### src/rtl/fifo_sync_param.sv
// fifo_sync_param: single-clock FIFO with wrap-bit pointers, registered status, sticky errors
// Read data is registered; status flags are computed from next-state values and registered.
module fifo_sync_param #(
    parameter int WIDTH    = 8,
    parameter int DEPTH    = 8,
    parameter int AF_LEVEL = 6,
    parameter int AE_LEVEL = 2
) (
    input  logic                       i_clk,
    input  logic                       i_rst_n,
    input  logic                       i_clear,
    input  logic                       i_wen,
    input  logic [WIDTH-1:0]           i_wdata,
    input  logic                       i_ren,
    output logic [WIDTH-1:0]           o_rdata,
    output logic                       o_rvalid,
    output logic                       o_full,
    output logic                       o_empty,
    output logic                       o_almost_full,
    output logic                       o_almost_empty,
    output logic [$clog2(DEPTH):0]     o_count,
    output logic                       o_overflow,
    output logic                       o_underflow
);
    localparam int AW = $clog2(DEPTH);
    localparam logic [AW:0] AF = (AW+1)'(AF_LEVEL);
    localparam logic [AW:0] AE = (AW+1)'(AE_LEVEL);
    logic [WIDTH-1:0] r_mem [DEPTH];
    logic [AW:0]      r_wr_ptr, r_rd_ptr, r_count;
    logic [AW:0]      w_wr_ptr_nxt, w_rd_ptr_nxt, w_count_nxt;
    logic             w_wr_acc, w_rd_acc;
    assign w_wr_acc = i_wen & ~o_full & ~i_clear;
    assign w_rd_acc = i_ren & ~o_empty & ~i_clear;
    always_comb begin
        w_wr_ptr_nxt = i_clear ? '0 : r_wr_ptr + (AW+1)'(w_wr_acc);
        w_rd_ptr_nxt = i_clear ? '0 : r_rd_ptr + (AW+1)'(w_rd_acc);
        w_count_nxt  = i_clear ? '0 : r_count + (AW+1)'(w_wr_acc) - (AW+1)'(w_rd_acc);
    end
    // storage is deliberately left out of reset
    always_ff @(posedge i_clk) begin
        if (w_wr_acc) r_mem[r_wr_ptr[AW-1:0]] <= i_wdata;
    end
    always_ff @(posedge i_clk or negedge i_rst_n) begin
        if (!i_rst_n) begin
            r_wr_ptr       <= '0;
            r_rd_ptr       <= '0;
            r_count        <= '0;
            o_rdata        <= '0;
            o_rvalid       <= 1'b0;
            o_full         <= 1'b0;
            o_empty        <= 1'b1;
            o_almost_full  <= 1'b0;
            o_almost_empty <= 1'b1;
            o_overflow     <= 1'b0;
            o_underflow    <= 1'b0;
        end else begin
            r_wr_ptr       <= w_wr_ptr_nxt;
            r_rd_ptr       <= w_rd_ptr_nxt;
            r_count        <= w_count_nxt;
            if (w_rd_acc) o_rdata <= r_mem[r_rd_ptr[AW-1:0]];
            o_rvalid       <= w_rd_acc;
            o_empty        <= w_wr_ptr_nxt == w_rd_ptr_nxt;
            o_full         <= (w_wr_ptr_nxt[AW-1:0] == w_rd_ptr_nxt[AW-1:0]) &&
                              (w_wr_ptr_nxt[AW] != w_rd_ptr_nxt[AW]);
            o_almost_full  <= w_count_nxt >= AF;
            o_almost_empty <= w_count_nxt <= AE;
            o_overflow     <= ~i_clear & (o_overflow | (i_wen & o_full));
            o_underflow    <= ~i_clear & (o_underflow | (i_ren & o_empty));
        end
    end
    assign o_count = r_count;
endmodule

### config.mk
export PLATFORM = asap7
export DESIGN_NAME = fifo_sync_param
export DESIGN_NICKNAME = d
export VERILOG_FILES = /design/src/rtl/fifo_sync_param.sv
export SDC_FILE = /design/constraint.sdc
export NUM_CORES = 1
export LEC_CHECK = 0
export BUFFER_PORTS_ARGS = -buffer_cell BUFx2_ASAP7_75t_R
export CORE_MARGIN = 1.2
export CORE_UTILIZATION = 25
export CORNER = BC
export DETAILED_ROUTE_END_ITERATION = 16
export GPL_ROUTABILITY_DRIVEN = 0
export SETUP_SLACK_MARGIN = 10.0
export SYNTH_ARGS = -nofsm -noshare
export SYNTH_HDL_FRONTEND = slang
export SYNTH_SLANG_ARGS = --single-unit
### constraint.sdc
# times in ps, capacitances in fF
create_clock -name i_clk -period 433 [get_ports i_clk]
set_clock_uncertainty 10 [all_clocks]
set_input_delay 86.6 -clock i_clk [delete_from_list [all_inputs] [get_ports i_clk]]
set_output_delay 86.6 -clock i_clk [all_outputs]
set_load 2 [all_outputs]
==> impl_metrics.ini, run 1 <==
[clock_network]
cts.htree.levels = 3
clk_path_buf_depth = 2
cts-root-buf = BUFx4
cts_tree = done
postCtsSetupBuffers = 0
clock-sinks = 91
cts_buffers = 9
clkTransAtPathRegs_ps = 18
insertion_delay_ps = 48
cts_hold_buf = 0
cts_resized = 0

[drt]
wire_per_inst_um = 1.88
ant_nets = 0
dr_wl_m3_um = 546
m2_length_um = 567
dr_wl_m4_um = 81
drt_iter0_drc = 103
top_layer_used = M5
post-route-drc-count = 0
vias_per_cell = 6.35
vias = 4112
dr.pass1.iters = 4
drt_wl_total_um = 1220

[timing]
relSlewSlack_pct = 59.3
drv_slew = 0
tns_ps = 0
period_needed_ps = 270
hold_viol = 0
worst_pin_slew_ps = 130
max_clock_freq_mhz = 3710
min_period_over_period_pct = 62.3
rsz0062_at_grt = false
finalSetupViolCount = 0

[worst_setup_path]
critPathMaxFanout = 15
rrSetupSlack_ps = 164
worstSetupStartpointType = primary input
crit_type = primary input to flip-flop
arrival_ps = 294
r2r_start = o_full
worst_setup_path_end_kind = flip-flop
reg2reg_to = o_almost_empty
worstPathRequired_ps = 458
reg2reg_depth = 9

[die]
die_height_um = 18.5
core_um2 = 256
rows = 59
initial_utilization_pct = 25.4
die_width_um = 18.5
io_pins = 32
die_area_um2 = 344

[cells_and_area]
fillers = 1182
num_antenna_cells = 0
nNetsFinal = 541
drive_gt1_share_pct = 30.6
area_growth_syn_to_layout_pct = 8.73

[power]
p_int_mw = 0.642
ir_drop_v = 0.00501
p_leak_nw = 40.9
combinationalPowerShare_pct = 34.5
p_sw_share_pct = 31.2
seq_power_share_pct = 47.5
power_mw = 0.933
clkPwrFrac_pct = 18.0
p_sw_mw = 0.291
cellPowerDensity_nw_per_um2 = 13200

[global_routing]
grt_usage_pct = 4.45
grt_pass1_vias = 3711
grt_pass1_wl_um = 1950
gr-total-overflow = 0
grt_max_degree = 37

[synthesis]
async_reset_ff_share_pct = 29.7
seq_area_frac_synth_pct = 44.4
synthTopCellsByArea = DFFHQNx1, DFFASRHQNx1, NAND2x1, OA21x2, AO21x1
synth_cells = 491
synth_common_cells = NAND2x1, DFFHQNx1, INVx1, OA21x2, AO21x1
yosys_register_bits = 91
synth_top_area_share_pct = 28.7
yosysTopAreaCell = DFFHQNx1
avgSynthCellArea_um2 = 0.133
synth_cell_types = 31
ys.flop_type = DFFHQNx1
netlist_area_um2 = 65.1
ys_warn_count = 1
synth.most_common_cell = NAND2x1

[worst_hold_path]
holdCritStartpoint = r_mem[5][1]
hold_class = flip-flop to flip-flop
hold_path_end = r_mem[5][1]
hold_depth = 2

[place]
dp_hpwl_um = 827
portBuffers = 31

[run_status]
status = finished, final reports clean

[job]
max_cap_violations = 0
[cell usage in the layout (no fill, tap or decap), types with 6 or more instances in the layout]
master | netlist | final
BUFx4 | 0 | 10
DFFASRHQNx1 | 27 | 27
XNOR2x2 | 9 | 9
NAND2x1 | 71 | 71
OR2x2 | 12 | 12
INVx1 | 53 | 53
BUFx2 | 29 | 33
AO21x1 | 45 | 45
NOR2x1 | 30 | 30
OA211x2 | 26 | 26
AND2x2 | 6 | 6
DFFHQNx1 | 64 | 64
OAI21x1 | 9 | 9
OR3x1 | 17 | 17
OA21x2 | 50 | 50
AND4x1 | 10 | 10
TIEHIx1 | 1 | 27
[registers in the layout, summed over array words and instances (netlist names)]
signal and cells:
r_rd_ptr 4, o_rvalid 1, r_wr_ptr 4, o_empty 1, o_full 1, o_rdata 8
o_almost_full 1, o_count 4, o_underflow 1, o_overflow 1, o_almost_empty 1, r_mem 64
[power groups by stage]
stage / Sequential [mW] / Clock [mW] / Combinational [mW]
2_1_floorplan: 0.447 / 0 / 0.277
3_3_place_gp: 0.455 / 0 / 0.323
3_5_place_dp: 0.455 / 0 / 0.324
4_1_cts: 0.444 / 0.171 / 0.325
5_1_grt: 0.448 / 0.181 / 0.341
6_report: 0.443 / 0.168 / 0.322
[through the flow]
| step | util (%) | worst slack (ps) | instance area, um2 | instances | hold slack, ps |
|---|---|---|---|---|---|
| 4_1_cts | 27.6 | 164 | 70.8 | 648 | 35.1 |
| 6_report | 27.6 | 163 | 70.8 | 648 | 34.9 |
| 5_1_grt | 27.6 | 156 | 70.8 | 648 | 35.9 |
| 3_3_place_gp | 27.1 | 116 | 69.5 | 634 | 34.6 |
| 3_5_place_dp | 27.1 | 115 | 69.5 | 634 | 34.5 |
| 2_1_floorplan | - | 146 | 66.3 | 517 | 33.6 |
[worst max-delay path: stages]
cell and delay (ps):
BUFx2 13, AND2x2 31, XNOR2x2 31, OR3x1 21
INVx1 9, FAx1 15, XNOR2x2 24, XNOR2x2 25
NAND2x1 12, OA211x2 23
[cell families (layout without fill, tap and decap cells)]
| family | count (synthesis) | in the layout | synth area share [%] |
|---|---|---|---|
| flip-flops | 91 | 91 | 44.4 |
| AND/OR/NAND/NOR | 160 | 160 | 22.1 |
| buffers and inverters | 89 | 102 | 7.84 |
| adder cells (fa/ha/maj) | 1 | 1 | 0.313 |
| other | 1 | 27 | 0.0672 |
| AO/OA/AOI/OAI | 139 | 139 | 22.8 |
| XOR/XNOR | 10 | 10 | 2.46 |
[metal layers]
layer	vias up	track usage [%]
M6	0	0
M7	-	0
M2	2277	11.2
M3	149	7.97
M1	1659	-
M4	27	1.19
M5	0	1.57
[cell type report]
cell class / instances / area [um2] / area share [%]
Multi-Input combinational cell: 310 / 31.1 / 43.9
Inverter: 55 / 2.43 / 3.44
Clock buffer: 13 / 1.28 / 1.81
Tap cell: 118 / 3.44 / 4.86
Clock inverter: 1 / 0.0583 / 0.0824
Sequential cell: 91 / 28.9 / 40.8
Timing Repair Buffer: 33 / 2.43 / 3.44
Tie cell: 27 / 1.18 / 1.67
[how the worst max path moves through the flow]
stage | from | depth (start not counted) | to
after floorplan | i_ren | 9 | o_almost_empty
after global placement | i_wen | 10 | o_almost_empty
after detailed placement | i_wen | 10 | o_almost_empty
after CTS | o_full | 9 | o_almost_empty
after global routing | r_rd_ptr[1] | 5 | o_empty
final | i_wen | 10 | o_almost_empty
(Power assumes the default switching activity.)
==> run 2, diff against run 1 <==
==> constraint.sdc (replaced) <==
# times in ps, capacitances in fF
create_clock -name i_clk -period 231 [get_ports i_clk]
set_clock_uncertainty 10 [all_clocks]
set_input_delay 46.2 -clock i_clk [delete_from_list [all_inputs] [get_ports i_clk]]
set_output_delay 46.2 -clock i_clk [all_outputs]
set_load 2 [all_outputs]
==> impl_metrics.ini, run 2 (synthesis gave the netlist of run 1 again) <==
[run_status]
status = finished with violations
violations = negative setup slack

[clock_network]
clkTransAtPathRegs_ps = 21
cts_tree = done
cts-root-buf = BUFx4
insertion_delay_ps = 49
cts_buffers = 9
cts.htree.levels = 3
clock-sinks = 91
clk_path_buf_depth = 2

[power]
cellPowerDensity_nw_per_um2 = 24400
ir_drop_v = 0.00724
seq_power_share_pct = 45.5
p_int_mw = 1.26
p_sw_share_pct = 31.1
combinationalPowerShare_pct = 35.7
p_sw_mw = 0.567
clkPwrFrac_pct = 18.8
p_leak_nw = 45.8

[cells_and_area]
num_antenna_cells = 0
drive_gt1_share_pct = 35.2
largest_reg_flops = 64
finalInstanceArea_um2 = 74.6
final_common_cell = NAND2x1
fillers = 1196
layout.cells.non_filler = 684
fin_util_pct = 29.1
nNetsFinal = 576
layout_common_cells = NAND2x1, DFFHQNx1, INVx1
area_growth_syn_to_layout_pct = 14.6

[worst_setup_path]
r2r_start = o_full
critPathMaxFanout = 2
cp_top_family = XOR/XNOR gates
worst-path-buf-inv = 1
crit_chain = AND2x4 -> XNOR2x2 -> OR3x1 -> INVx1 -> FAx1 -> XNOR2x2 -> XNOR2x2 -> NAND2x2 -> OA211x2
worstSetupStartpointType = flip-flop
reg2reg_to = o_almost_empty
crit_type = flip-flop to flip-flop
worstPathRequired_ps = 257
arrival_ps = 261
worst_setup_path_end_kind = flip-flop
slowest_delay_ps = 47
rrSetupSlack_ps = -4
cp_slowest_cell = DFFASRHQNx1
reg2reg_depth = 9
crit_top_cell = XNOR2x2

[job]
max_cap_violations = 0

[timing]
finalSetupViolCount = 2
max_clock_freq_mhz = 4250
tns_ps = -7.02
period_needed_ps = 235
drv_slew = 0
setup_ws_ps = -4.30
hold_viol = 0
worst_pin_slew_ps = 87.4
relSlewSlack_pct = 72.7
min_period_over_period_pct = 102
rsz0062_at_grt = true

[drt]
wire_per_inst_um = 1.70
post-route-drc-count = 0
dr.pass1.iters = 3
ant_nets = 0
vias_per_cell = 6.15
vias = 4206
drt_wl_total_um = 1170
drt_iter0_drc = 102

[place]
dpl_cell_area_um2 = 72.6
dp_hpwl_um = 838
pre_cts_slack_ps = -15.7
placed_cells = 664
portBuffers = 31

[global_routing]
grt_max_degree = 41
gr-total-overflow = 0
grt_pass1_vias = 3803
grt_pass1_wl_um = 1890
grt_usage_pct = 4.25

[die]
die_height_um = 18.5
rows = 59
die_width_um = 18.5
core_um2 = 256
io_pins = 32
die_area_um2 = 344
initial_utilization_pct = 25.4

[worst_hold_path]
hold_class = primary input to async pin
run 2: layout make-up:
class	instances	area (um2)	share of cell area (%)
Clock buffer	13	1.41	1.89
Clock inverter	2	0.146	0.195
Inverter	55	2.43	3.26
Multi-Input combinational cell	310	31.3	41.9
Sequential cell	91	28.9	38.7
Tap cell	118	3.44	4.61
Tie cell	27	1.18	1.58
Timing Repair Buffer	68	5.88	7.87
run 2: how the worst max path moves through the flow:
stage,from,endpoint,cells past startpoint
final,o_full,o_almost_empty,9
after global routing,o_full,o_almost_empty,9
after CTS,o_full,o_almost_empty,9
after detailed placement,i_ren,o_almost_empty,10
after global placement,i_ren,o_almost_empty,10
after floorplan,o_empty,o_almost_empty,9
run 2: what timing repair did:
item | in CTS | in global routing
resized for setup | 0 | 2
endpoints found under the setup margin | 3 | 12
cloned | 0 | 0
hold endpoints to repair | 16 | 0
pin swaps | 4 | 2
setup buffers | 1 | 3
hold buffers | 1 | 0
run 2: per-stage QoR:
step	total power [mW]	hold WS, ps
final	1.82	5.21
after global placement	1.49	34.5
after CTS	1.83	5.26
after floorplan	1.37	10.4
after detailed placement	1.50	34.3
after global routing	1.89	3.58
run 2: routing by layer:
| layer | wire length (um) | track usage, % |
|---|---|---|
| M7 | 0 | 0 |
| M6 | 0 | 0 |
| M4 | 66 | 1.82 |
| M2 | 574 | 10.9 |
| M5 | 21 | 0.880 |
| M3 | 503 | 7.30 |
run 2: power groups by stage:
stage                     clock (mW)  sequential (mW)  combinational, mW
after global routing           0.368            0.837              0.684
after floorplan                    0            0.839              0.526
after global placement             0            0.852              0.642
after CTS                      0.351            0.831              0.647
final                          0.343            0.829              0.650
after detailed placement           0            0.852              0.644
